**src/rtl/popcount_ternary_neuron_seq.sv**
```systemverilog
// popcount_ternary_neuron_seq: streaming ternary neuron with popcount scoring and threshold activation
module popcount_ternary_neuron_seq #(
  parameter int WIDTH    = 18,
  parameter int BEATS    = 4,
  parameter int APX_BITS = 2,
  parameter int SUM_W    = $clog2(WIDTH*BEATS+1)+1
) (
  input  logic             clk,
  input  logic             rst_n,
  input  logic             in_valid,
  output logic             in_ready,
  input  logic [WIDTH-1:0] in_data,
  input  logic [WIDTH-1:0] w_pos,
  input  logic [WIDTH-1:0] w_neg,
  input  logic             approx_en,
  input  logic [SUM_W-1:0] threshold,
  output logic             out_valid,
  input  logic             out_ready,
  output logic [SUM_W-1:0] out_sum,
  output logic             out_act
);
  localparam int CW = (BEATS > 1) ? $clog2(BEATS) : 1;
  localparam logic [WIDTH-1:0] LOW = ({{(WIDTH-1){1'b0}}, 1'b1} << APX_BITS) - 1'b1;

  typedef enum logic {ACC, HOLD} state_t;

  state_t           r_state, w_next;
  logic [CW-1:0]    r_cnt;
  logic [SUM_W-1:0] r_acc, r_thr, r_sum;
  logic             r_apx, r_act;
  logic             w_first, w_last, w_take, w_apx;
  logic [WIDTH-1:0] w_d;
  logic [SUM_W-1:0] w_c, w_tot, w_thr;

  assign in_ready  = (r_state == ACC);
  assign out_valid = (r_state == HOLD);
  assign out_sum   = r_sum;
  assign out_act   = r_act;

  // beat 0 uses the live frame controls, later beats use the latched copies
  assign w_first = (r_cnt == '0);
  assign w_last  = (r_cnt == CW'(BEATS-1));
  assign w_take  = in_valid & in_ready;
  assign w_apx   = w_first ? approx_en : r_apx;
  assign w_thr   = w_first ? threshold : r_thr;
  assign w_d     = w_apx ? (in_data & ~LOW) : in_data;
  assign w_tot   = w_first ? w_c : r_acc + w_c;

  // signed beat contribution: +1 per active positive weight, -1 per active negative weight
  always_comb begin
    w_c = '0;
    for (int i = 0; i < WIDTH; i++)
      w_c = w_c + SUM_W'(w_d[i] & w_pos[i]) - SUM_W'(w_d[i] & w_neg[i]);
  end

  // next state: finish a frame on its last beat, release on the result handshake
  always_comb begin
    w_next = r_state;
    if (r_state == ACC && w_take && w_last) w_next = HOLD;
    if (r_state == HOLD && out_ready) w_next = ACC;
  end

  // state register
  always_ff @(posedge clk or negedge rst_n)
    if (!rst_n) r_state <= ACC;
    else        r_state <= w_next;

  // accumulation, frame-control latching and result capture
  always_ff @(posedge clk or negedge rst_n)
    if (!rst_n) begin
      r_cnt <= '0;
      r_acc <= '0;
      r_thr <= '0;
      r_apx <= 1'b0;
      r_sum <= '0;
      r_act <= 1'b0;
    end else if (w_take) begin
      r_acc <= w_tot;
      r_cnt <= w_last ? '0 : r_cnt + 1'b1;
      if (w_first) begin
        r_thr <= threshold;
        r_apx <= approx_en;
      end
      if (w_last) begin
        r_sum <= w_tot;
        r_act <= $signed(w_tot) >= $signed(w_thr);
      end
    end
endmodule

```
**config.mk**
```make
export PLATFORM = ihp-sg13g2
export DESIGN_NAME = popcount_ternary_neuron_seq
export DESIGN_NICKNAME = d
export VERILOG_FILES = /design/src/rtl/popcount_ternary_neuron_seq.sv
export SDC_FILE = /design/constraint.sdc
export NUM_CORES = 1
export LEC_CHECK = 0
export BUFFER_PORTS_ARGS = -buffer_cell sg13g2_buf_4
export CAP_MARGIN = 20
export CORE_AREA = 22 22 130 133
export DETAILED_ROUTE_END_ITERATION = 16
export DIE_AREA = 0 0 152 155
export MAX_ROUTING_LAYER = Metal4
export PLACE_DENSITY = 0.87
export SYNTH_ARGS = -nofsm -noshare
export SYNTH_HDL_FRONTEND = slang
export SYNTH_SLANG_ARGS = --single-unit
```
**constraint.sdc**
```tcl
create_clock -name clk -period 8.95 [get_ports clk]
set_input_delay 0.4475 -clock clk [delete_from_list [all_inputs] [get_ports clk]]
set_output_delay 0.4475 -clock clk [all_outputs]
set_load 0.005 [all_outputs]
```
# --- Word-level counts from Yosys, hierarchy flattened ---
# Index checks and enable logic that the tools add are counted.
word_totals:
  reg_bits: 29
  latchBits: 0
  ram_bits: 0
  mem_bits_ro: 0
  in_bits: 67
  output_inout_bits: 11
  word_cells: 97
  n_memories: 0
classes:
  n_addsub: 37
  n_mul: 0
  div: 0
  order_cmp: 1
  eq_ne: 1
  n_shift: 0
  muxes: 7
  bitwise_logic: 38
  n_reduce_logical: 6
ops:
  columns: ["operator", "count"]
  rows:
  - ["8-bit by 1-bit adder with 8-bit output", 14]
  - ["8-bit by 1-bit subtractor with 8-bit output", 14]
  - ["1-bit bitwise AND", 37]
  - ["8-bit 2-to-1 mux", 2]
  - ["8-bit adder", 1]
  - ["8-bit >= comparator", 1]
  - ["7-bit by 2-bit subtractor with 8-bit output", 1]
  - ["6-bit by 2-bit adder with 7-bit output", 1]
  - ["5-bit by 2-bit subtractor with 6-bit output", 1]
  - ["4-bit by 2-bit adder with 5-bit output", 1]
  - ["2-bit 2-to-1 mux", 2]
  - ["3-bit by 2-bit subtractor with 4-bit output", 1]
  - ["2-bit by 2-bit adder with 3-bit output", 1]
  - ["1-bit logical AND", 3]
  - ["1-bit 2-to-1 mux", 3]
  - ["2-bit by 1-bit adder with 2-bit output (second input constant)", 1]
  - ["2-bit equality test (second input constant)", 1]
  - ["2-bit zero test", 1]
  - ["2-bit AND reduction", 1]
  - ["2-bit nonzero test", 1]
  - ["1-bit by 1-bit subtractor with 2-bit output", 1]
  - ["1-bit inverter", 1]

# --- Longest topological paths before layout ---
# Gate-level depths: netlist of the first run.
logic_depth:
  ltp_word: 42
  ltp_mapped: 29
  mapped_depth_nobuf: 22

# --- Worst setup path before layout of the first run ---
# No wires, ideal clock.
synth_path:
  path_type: "input -> register"
  from: "input w_pos[15]"
  to: "register r_act (netlist: out_act)"
  setup_ps: 120
  arrival_ps: 3568
  setup_slack_ps: 5261
  cell_stages: 25
  cell_sequence: "nand2_1 > xnor2_1 > xnor2_1 > xnor2_1 > o21ai_1 > and2_1 > buf_2 > nor4_1 > nor4_1 > xnor2_1 > xnor2_1 > xnor2_1 > a21oi_2 > o21ai_1 > a21oi_2 > a22oi_1 > nand4_1 > buf_4 > or2_1 > buf_4 > o21ai_1 > nand4_1 > or3_1 > a22oi_1 > nor3_1"
synth_between:
  elab_chain_cells: 10
synth_lines:
  columns: ["element", "line", "source"]
  rows:
  - ["start: declaration", "13", "input logic [WIDTH-1:0] w_pos,"]
  - ["1-bit bitwise AND (*)", "53", "w_c = w_c + SUM_W'(w_d[i] & w_pos[i]) - SUM_W'(w_d[i] & w_neg[i]);"]
  - ["8-bit by 1-bit adder with 8-bit output (*)", "53", null]
  - ["8-bit by 1-bit subtractor with 8-bit output (*)", "53", null]
  - ["8-bit by 1-bit adder with 8-bit output (*)", "53", null]
  - ["8-bit by 1-bit subtractor with 8-bit output (*)", "53", null]
  - ["8-bit by 1-bit adder with 8-bit output (*)", "53", null]
  - ["8-bit by 1-bit subtractor with 8-bit output (*)", "53", null]
  - ["8-bit adder", "47", "assign w_tot = w_first ? w_c : r_acc + w_c;"]
  - ["8-bit 2-to-1 mux (*)", "47", null]
  - ["8-bit >= comparator (*)", "86", "r_act <= $signed(w_tot) >= $signed(w_thr);"]
  - ["end signal: assignment", "86", null]
  - ["end: declaration", "30", "logic r_apx, r_act;"]
# Every way passes the cells marked *; elsewhere a longest branch is shown, timed or not.
# A chain may end at the register's enable or synchronous reset.

# --- Worst setup path in the final report of the first run ---
layout_path:
  from: "register r_cnt[0]"
  to: "register r_act (netlist: out_act)"
layout_between:
  elab_chain_cells: 42
  word_cells_on_any_way: 48
  classes_between: "add/sub: 36; order compare: 1; eq/ne: 1; mux: 4; bitwise: 4; reduce/logical: 2"
layout_lines:
  columns: ["element", "line", "source"]
  rows:
  - ["start: declaration", "28", "logic [CW-1:0] r_cnt;"]
  - ["start signal: assignment", "79", "r_cnt <= w_last ? '0 : r_cnt + 1'b1;"]
  - ["2-bit zero test", "41", "assign w_first = (r_cnt == '0);"]
  - ["1-bit 2-to-1 mux", null, null]
  - ["2-bit 2-to-1 mux", "46", "assign w_d = w_apx ? (in_data & ~LOW) : in_data;"]
  - ["1-bit bitwise AND", "53", null]
  - ["1-bit by 1-bit subtractor with 2-bit output", "53", null]
  - ["2-bit by 2-bit adder with 3-bit output", "53", null]
  - ["3-bit by 2-bit subtractor with 4-bit output", "53", null]
  - ["4-bit by 2-bit adder with 5-bit output", "53", null]
  - ["[... 26 more ...]", null, null]
  - ["8-bit by 1-bit subtractor with 8-bit output", "53", null]
  - ["8-bit by 1-bit adder with 8-bit output", "53", null]
  - ["8-bit by 1-bit subtractor with 8-bit output", "53", null]
  - ["8-bit by 1-bit adder with 8-bit output", "53", null]
  - ["8-bit by 1-bit subtractor with 8-bit output", "53", null]
  - ["8-bit adder", "47", null]
  - ["8-bit 2-to-1 mux", "47", null]
  - ["8-bit >= comparator", "86", null]
# Parallel ways exist; a longest one is shown, timed or not.

==> key figures, run 1 <==
Place
  • Placed cell area: around 0.0084 sq mm
  • PortBufs: 77
  • Post-DP HPWL: between 10 and 15 mm
  • Post-placement cell count: between 600 and 700
  • DP Worst Slack: 4.33 ns
  • Global placement routability congestion: 0.733

Detailed routing
  • Wire length per cell: 24.6 um
  • Vias/cell: 6.79
  • DR vias: between 4000 and 5000
  • DRT antenna net count: 0
  • Routed wire length: 17.1 mm
  • DRC Markers: 0
  • Iter 0 DRT Violations: 371
  • 1st-pass router iterations: 4

Worst setup path
  • Reg2Reg Depth: 22
  • Critical Path Max Stage Delay: 0.36 ns
  • Critical path class: reg2reg
  • Crit-path cells: nor2_2 -> mux2_2 -> buf_1 -> nand3_1 -> nand3_1 -> a22oi_1 -> nor3_1 -> o21ai_1 -> nand4_1 -> nand4_1 -> nand4_1 -> nor2_1 -> xnor2_1 -> xnor2_1 -> a21oi_2 -> a22oi_1 -> nand4_1 -> or2_1 -> a221oi_1 -> a22oi_1 -> a22oi_1 -> nor3_1
  • CP arrival: 4.62 ns
  • Worst setup SP type: flip-flop
  • Max FO, Critical Path: 8
  • Crit path max-delay family: simple AND/OR/NAND/NOR gates
  • CP Capture Type: flip-flop
  • CP bufs+invs: 1
  • Critical Path Stages: 22
  • Slowest cell on the critical path: nand4_1
  • CP required: just over 9 ns

Logic synthesis
  • Compound-Gate Fraction of Synth Area: 0.208
  • Ys Warns: 1
  • XOR/XNOR Fraction of Synth Area: 0.133
  • Syn Area/Cell: 11.9 sq um
  • Synth top area cells: dfrbpq_1 (19%), o21ai_1 (9.2%), nand2_1 (8.6%)
  • Sequential-to-total area share from yosys stat: 0.192
  • Simple-gate share of the synthesized area: 0.363
  • Yosys reg bits: 29
  • Yosys top cell area share: 0.192
  • Largest family of logic cells by synthesized area: simple AND/OR/NAND/NOR gates
  • Post-Syn Nets: a little under 700
  • Synthesized area: 0.00741 sq mm
  • Syn Inst Count: 622
  • Unique masters post-synth: 34
  • Yosys top cell by area: dfrbpq_1
  • Multiplexer area fraction after synthesis: 0.0468

Timing
  • Setup ws final: 4.43 ns
  • Fin. Hold Viols: 0
  • Maximum clock frequency: 221 MHz
  • Setup TNS: 0 ns
  • Pins Over Slew Limit: 0
  • Max-fanout violation count: 0
  • RSZ-0062 raised after global routing: false
  • Finish-stage setup viols: 0
  • Slew headroom: 0.846
  • Clock skew: just over 0.006 ns
  • Final worst-path cycle share: 0.505
  • Least-Margin Pin Slew: 0.386 ns
  • Minimum clock period: between 4 and 5 ns

GRT
  • First-pass GRT wire length: between 20 and 30 mm
  • Vias in the first global route: 4355
  • GRT Total Usage: 0.136
  • Grt total ovfl: 0
  • Largest net degree at the start of global routing: 9
  • Initial antenna violation count: 0

CTS
  • Clk buf depth: 2
  • CTS Buf Count: 9
  • Worst skew pair latency: 0.22 ns
  • Hold buffer count at CTS: 0
  • CTS tree: done
  • H-tree levels: 3
  • # Post-CTS Setup Buffers: 0
  • Root Driver: buf_4
  • Reg clk slew, reported paths: 0.04 ns
  • Cts repair resizes: 0
  • Clock sinks: 29

Outcome
  • Run status: complete, no violations

Cells and area
  • Layout Nets: 762
  • Diodes inserted: 0
  • Design Area, Final: 0.00851 sq mm
  • Non-filler instance count after layout: 696
  • P&R area growth vs syn: 14.8%
  • Layout cell share with drive strength beyond 1: 0.147

Die
  • Row count: 29
  • Die Area: 0.0236 sq mm
  • # IOs: 78
  • Die Y: 155 um
  • Starting Density: 0.629
  • Well Taps: 0
  • Core area: 0.0118 sq mm
  • DIE WIDTH: 152 um

Min path
  • Min-delay worst type: reg2reg
  • WHS Path Cells: 2

Run
  • Max Cap Violations: 0
kinds of logic after synthesis:
family,after synthesis
and+or+nand+nor,301
AOI/OAI and AO/OA,150
DFF,29
buffers and inverters,55
xor gates and xnor gates,68
muxes,19
per-layer routing:
metal / track usage / vias to the layer above / wire (um)
Metal1: - / 2356 / -
Metal2: 0.258 / 2142 / 8690
Metal3: 0.147 / 229 / 7340
Metal4: 0.000595 / 0 / 1100
Metal5: - / - / 0
through the flow:
step / hold WS (ns) / util
floorplan: 0.270 / -
global placement: 0.274 / 0.709
detailed placement: 0.278 / 0.709
CTS: 0.293 / 0.722
global route: 0.313 / 0.722
finish: 0.291 / 0.722
tightest hold or removal path, stage by stage, from the launching register on:
cell and delay, ns:
dfrbpq_1 0.18, nand2_1 0.04, o21ai_1 0.04
Yosys cell counts (all sizes together):
master / n
nand2: 92
inv: 19
xnor2: 44
and3: 5
dfrbpq: 29
nand3b: 3
or3: 6
buf: 36
a21oi: 27
or2: 17
nor2b: 10
nand4: 18
nor4: 18
a21o: 18
o21ai: 75
nand3: 20
and2: 17
nor2: 44
and4: 6
a221oi: 11
nor3: 30
mux2: 19
a22oi: 19
nand2b: 15
xor2: 24
cell type report:
type	instances	area, sq um
inverters	19	103
clock inverters	3	16.3
flip-flops and latches	29	1420
fillers	595	3280
multi-input cells	538	5570
clock buffers	9	131
repair buffers	98	1270
flip-flops by register name, indices dropped and copies added (netlist names):
register and flops:
out_sum 8, r_cnt 2, r_acc 8, r_apx 1, out_valid 1, out_act 1
r_thr 8
placed cells by master (no fill, tap or decap), drive strengths merged, types with 15 or more instances in the layout:
cell and n:
buf 107, nand2 92, o21ai 75, xnor2 44
nor2 44, nor3 30, dfrbpq 29, a21oi 27
xor2 24, inv 22, nand3 20, a22oi 19
mux2 19, a21o 18, nand4 18, nor4 18
and2 17, or2 17, nand2b 15
final timing paths:
kind,startpoint,slack (ns),end
max,r_cnt[0],4.43,out_act
min,out_sum[4],0.29,out_sum[4]
max reg2reg,r_cnt[0],4.43,out_act
min reg2reg,out_sum[4],0.29,out_sum[4]
max in group asynchronous,rst_n,7.95,r_acc[6]
min in group asynchronous,rst_n,0.41,out_valid
Power of run 1 is not shown: default switching activity piles up to over one toggle a cycle in this logic, so the estimate is an artifact.
==> run 2, diff against run 1 <==
ABC_AREA = 1   (was unset)
CORE_AREA = 22 22 124 127   (was 22 22 130 133)
DIE_AREA = 0 0 146 149   (was 0 0 152 155)
PLACE_DENSITY = 0.81   (was 0.87)
clock period = 4.2 ns   (was 8.95 ns; I/O delays follow)
==> key figures, run 2 <==
Cells and area
  • P&R area growth vs syn: 22.6%
  • Most common cell after layout, fill and taps aside: nand2_1
  • Layout cell share with drive strength beyond 1: 0.211 (+0.0646)
  • Diodes inserted: 0 (unchanged)
  • Most frequent cells in the layout: nand2_1 (138), buf_4 (86), inv_1 (69)
  • Layout Nets: 696 (-8.7%)

Logic synthesis
  • Commonest cells in the netlist: nand2_1 (138), inv_1 (66), nand3_1 (64), nor2_1 (40), xnor2_1 (34)
  • Yosys top cell by area: dfrbpq_1
  • Yosys top cell area share: 0.243 (+0.0514)
  • Post-Syn Nets: 600 (-13%)
  • Syn Inst Count: 533 (-14%)
  • Top-count cell post-synth: nand2_1
  • Syn Area/Cell: 11.0 sq um (-8.0%)
  • Yosys reg bits: 29 (unchanged)
  • Sequential-to-total area share from yosys stat: 0.243 (+0.0514)
  • Unique masters post-synth: 28 (-18%)
  • Ys Warns: 1 (unchanged)
  • Most used flip-flop cell after synthesis: dfrbpq_1
  • Synthesized area: 0.00584 sq mm (-21%)
  • Synth top area cells: dfrbpq_1 (24%), nand2_1 (17%), nand3_1 (9.9%)

Outcome
  • Run status: complete, no violations

Timing
  • Maximum clock frequency: 276 MHz (+25%)
  • Least-Margin Pin Slew: 0.259 ns (-0.128 ns)
  • Minimum clock period: 3.63 ns (-0.896 ns)
  • Final worst-path cycle share: 0.863 (+0.358)
  • Max-fanout violation count: 0 (unchanged)
  • RSZ-0062 raised after global routing: false
  • Finish-stage setup viols: 0 (unchanged)
  • Slew headroom: 0.897 (+0.0509)
  • Fin. Hold Viols: 0 (unchanged)
  • Clock skew: 0.00692 ns (+0.000730 ns)
  • Setup TNS: 0 ns (unchanged)
  • Pins Over Slew Limit: 0 (unchanged)

Worst setup path
  • Worst r2r src: r_cnt[1]
  • Slowest cell on the critical path: nand4_1
  • Reg2Reg Depth: 40 (+82%)
  • Max FO, Critical Path: 7 (-1)
  • Reg-to-reg setup timing slack: 0.57 ns (-3.85 ns)
  • CP Capture Type: flip-flop
  • Critical path class: reg2reg
  • CP arrival: 3.73 ns (-0.89 ns)
  • Crit path max-delay family: simple AND/OR/NAND/NOR gates
  • CP bufs+invs: 1 (unchanged)
  • Worst setup SP type: flip-flop
  • CP required: 4.30 ns (-4.75 ns)
  • R2r endpoint: out_act
  • Most common cell on crit path: nand2_1
  • Critical Path Max Stage Delay: 0.27 ns (-0.09 ns)

GRT
  • Initial antenna violation count: 0 (unchanged)
  • Vias in the first global route: 3261 (-25%)
  • Largest net degree at the start of global routing: 9 (unchanged)
  • Grt total ovfl: 0 (unchanged)
  • GRT Total Usage: 0.102 (-0.0344)
  • First-pass GRT wire length: 18.5 mm (-32%)

Detailed routing
  • Wire length per cell: 18.2 um (-26%)
  • DRT antenna net count: 0 (unchanged)
  • 1st-pass router iterations: 4 (unchanged)
  • Iter 0 DRT Violations: 131 (-65%)
  • DR vias: 3339 (-29%)
  • Routed wire length: 11.4 mm (-33%)
  • Vias/cell: 5.30 (-22%)
  • DRC Markers: 0 (unchanged)

Run
  • Max Cap Violations: 0 (unchanged)

Min path
  • Min-delay worst type: in2reg
  • Worst min-delay path startpoint: out_ready
  • WHS Path Cells: 2 (unchanged)
  • Hold path endpoint: out_valid

CTS
  • Root Driver: buf_4
  • Reg clk slew, reported paths: 0.04 ns (about the same)
  • Hold buffer count at CTS: 0 (unchanged)
  • CTS tree: done
  • Clk buf depth: 2 (unchanged)
  • Clock sinks: 29 (unchanged)
  • CTS Buf Count: 9 (unchanged)
  • Worst skew pair latency: 0.22 ns (about the same)
  • Cts repair resizes: 0 (unchanged)
  • # Post-CTS Setup Buffers: 0 (unchanged)
  • H-tree levels: 3 (unchanged)

Die
  • Die Area: 0.0218 sq mm (-7.7%)
  • Row count: 27 (-6.9%)
  • # IOs: 78 (unchanged)
  • Well Taps: 0 (unchanged)
  • Starting Density: 0.563 (-0.0660)
  • DIE WIDTH: 146 um (-3.9%)
  • Die Y: 149 um (-3.9%)
  • Core area: 0.0104 sq mm (-12%)

Place
  • Global placement routability congestion: 0.718 (-2.1%)
  • PortBufs: 77 (unchanged)
  • Post-DP HPWL: 10.0 mm (-29%)
[run 2: cell types whose count changed after synthesis, moves of 24 or more]
cell / change
nand3_1: +44
nand2_1: +50
o21ai_1: -55
nor3_1: -26
inv_1: +47
nand2_2: +24
[run 2: metal layers]
metal,track usage,routed length [um]
Metal3,0.110,4740
Metal5,-,0
Metal4,0,177
Metal2,0.193,6520
[run 2: stage by stage]
step | setup slack, ns | instance area (sq um) | cells | utilization | hold slack [ns]
global placement | 0.662 | 7000 | 616 | 0.674 | 0.284
finish | 0.574 | 7160 | 630 | 0.690 | 0.138
floorplan | 1.03 | 5840 | 533 | - | 0.276
detailed placement | 0.490 | 7000 | 616 | 0.674 | 0.287
global route | 0.0680 | 7160 | 630 | 0.690 | 0.125
CTS | 0.481 | 7150 | 628 | 0.688 | 0.133
[run 2: cell type report]
type / count / area, sq um
Clock buffer: 9 / 131
Fill cell: 579 / 3220
Inverter: 68 / 374
Clock inverter: 3 / 16.3
Sequential cell: 29 / 1420
Timing Repair Buffer: 92 / 1230
Multi-Input combinational cell: 429 / 4000
[run 2: worst max-delay path by stage]
stage / from / to / slack [ns] / cells past startpoint
floorplan: r_cnt[0] / out_act / 1.03 / 38
global placement: r_cnt[0] / out_act / 0.66 / 34
detailed placement: r_cnt[0] / out_act / 0.49 / 39
CTS: r_cnt[0] / out_act / 0.48 / 39
global route: r_cnt[1] / out_act / 0.07 / 39
finish: r_cnt[1] / out_act / 0.57 / 40
[run 2: logic make-up (layout without fill, tap and decap cells)]
logic type,Yosys count,after routing,share of synthesized area
xor gates and xnor gates,46,46,0.114
AOI/OAI and AO/OA,62,62,0.105
DFF,29,29,0.243
muxes,2,2,0.00621
buffers and inverters,75,172,0.0730
and+or+nand+nor,319,319,0.459
[run 2: worst reg2reg max path, delay by kind of cell, from the launching register on]
family | cells | stage delay (ns)
flops | 1 | 0.21
compound gates | 2 | 0.19
buf+inv | 1 | 0.04
simple gates | 37 | 3.07
Power of run 2 is left out for the same reason.
==> run 3, diff against run 2 <==
PLACE_DENSITY = 0.89   (was 0.81)
==> key figures, run 3 (synthesis results as in run 2) <==
Worst setup path
  • CP arrival: 3.76 ns (+0.03 ns)
  • CP Capture Type: flip-flop
  • CP startpoint: r_cnt[0]
  • CP required: 4.31 ns (about the same)
  • Worst setup SP type: flip-flop
  • Worst r2r src: r_cnt[0]
  • Max FO, Critical Path: 7 (unchanged)
  • Critical path class: reg2reg
  • Crit path max-delay family: simple AND/OR/NAND/NOR gates
  • Most common cell on crit path: nand2_1
  • CP bufs+invs: 0 (-1)
  • Slowest cell on the critical path: nand4_1
  • Critical Path Max Stage Delay: 0.29 ns (+0.02 ns)

Place
  • Global placement routability congestion: 0.716 (-0.25%)
  • Post-placement cell count: 617 (+0.16%)
  • DP Worst Slack: 0.591 ns (+0.102 ns)
  • PortBufs: 77 (unchanged)
  • Post-DP HPWL: 10.4 mm (+3.2%)

Die
  • Die Area: 0.0218 sq mm (unchanged)
  • Well Taps: 0 (unchanged)
  • Starting Density: 0.563 (unchanged)
  • Row count: 27 (unchanged)
  • Die Y: 149 um (unchanged)
  • Core area: 0.0104 sq mm (unchanged)
  • # IOs: 78 (unchanged)
  • DIE WIDTH: 146 um (unchanged)

GRT
  • Initial antenna violation count: 0 (unchanged)
  • Grt total ovfl: 0 (unchanged)
  • GRT Total Usage: 0.107 (+0.00494)
  • First-pass GRT wire length: 19.3 mm (+4.2%)
  • Largest net degree at the start of global routing: 9 (unchanged)
  • Vias in the first global route: 3405 (+4.4%)

Timing
  • Slew headroom: 0.881 (-0.0153)
  • Fin. Hold Viols: 0 (unchanged)
  • Max-fanout violation count: 0 (unchanged)
  • Final worst-path cycle share: 0.870 (+0.00658)
  • Pins Over Slew Limit: 0 (unchanged)
  • Finish-stage setup viols: 0 (unchanged)
  • Least-Margin Pin Slew: 0.297 ns (+0.0384 ns)
  • Setup TNS: 0 ns (unchanged)
  • Setup ws final: 0.547 ns (-0.0276 ns)
  • RSZ-0062 raised after global routing: false
  • Clock skew: 0.00718 ns (+0.000262 ns)
  • Maximum clock frequency: 274 MHz (-0.76%)
  • Final hold slack: 0.139 ns (+0.00104 ns)
  • Minimum clock period: 3.65 ns (+0.0276 ns)

Cells and area
  • Fill cells: 562 (-2.9%)
  • Most frequent cells in the layout: nand2_1 (138), buf_4 (86), inv_1 (69)
  • Diodes inserted: 0 (unchanged)
  • P&R area growth vs syn: 22.5%
  • Layout Nets: 695 (-0.14%)
  • Non-filler instance count after layout: 629 (-0.16%)
  • Layout cell share with drive strength beyond 1: 0.211 (+0.000336)
  • Most common cell after layout, fill and taps aside: nand2_1

Detailed routing
  • Iter 0 DRT Violations: 187 (+43%)
  • DRC Markers: 0 (unchanged)
  • Vias/cell: 5.44 (+2.7%)
  • DRT antenna net count: 0 (unchanged)
  • Wire length per cell: 18.8 um (+3.4%)
  • DR vias: 3424 (+2.5%)
  • Routed wire length: 11.8 mm (+3.2%)
  • 1st-pass router iterations: 4 (unchanged)

CTS
  • Clock sinks: 29 (unchanged)
  • CTS tree: done
  • Cts repair resizes: 0 (unchanged)
  • CTS Buf Count: 9 (unchanged)
  • Hold buffer count at CTS: 0 (unchanged)
  • # Post-CTS Setup Buffers: 0 (unchanged)
  • Worst skew pair latency: 0.23 ns (about the same)
  • Clk buf depth: 2 (unchanged)
  • Root Driver: buf_4
  • H-tree levels: 3 (unchanged)
  • Reg clk slew, reported paths: 0.04 ns (about the same)

Outcome
  • Run status: complete, no violations

Run
  • Max Cap Violations: 0 (unchanged)

Min path
  • Worst min-delay path startpoint: out_ready
  • Min-delay worst type: in2reg
-- run 3: cell type report --
cell class / instances / area (sq um) / area share
multi-input combinational: 429 / 4000 / 0.558
sequential: 29 / 1420 / 0.199
timing repair buffer: 91 / 1220 / 0.170
inverter: 68 / 374 / 0.0522
clock buffer: 9 / 131 / 0.0183
clock inverter: 3 / 16.3 / 0.00228
-- run 3: metal layers --
metal	global-route usage	wire, um	vias up	share of wire
Metal1	-	-	1899	-
Metal2	0.203	6700	1453	0.57
Metal3	0.112	4680	72	0.40
Metal4	0.00459	430	0	0.036
Metal5	-	0	-	0
-- run 3: final timing paths --
check	to	slack, ns	cells after the start
max reg2reg	out_act	0.55	40
min in group asynchronous	out_sum[7]	0.19	1
min	out_valid	0.14	2
max	out_act	0.55	40
max in group asynchronous	r_apx	3.62	3
min reg2reg	out_sum[3]	0.29	2
-- run 3: metrics by stage --
step,area (sq um),util
floorplan,5840,-
global placement,7010,0.675
detailed placement,7010,0.675
CTS,7160,0.689
global route,7160,0.689
finish,7160,0.689
Power of run 3 is left out for the same reason.
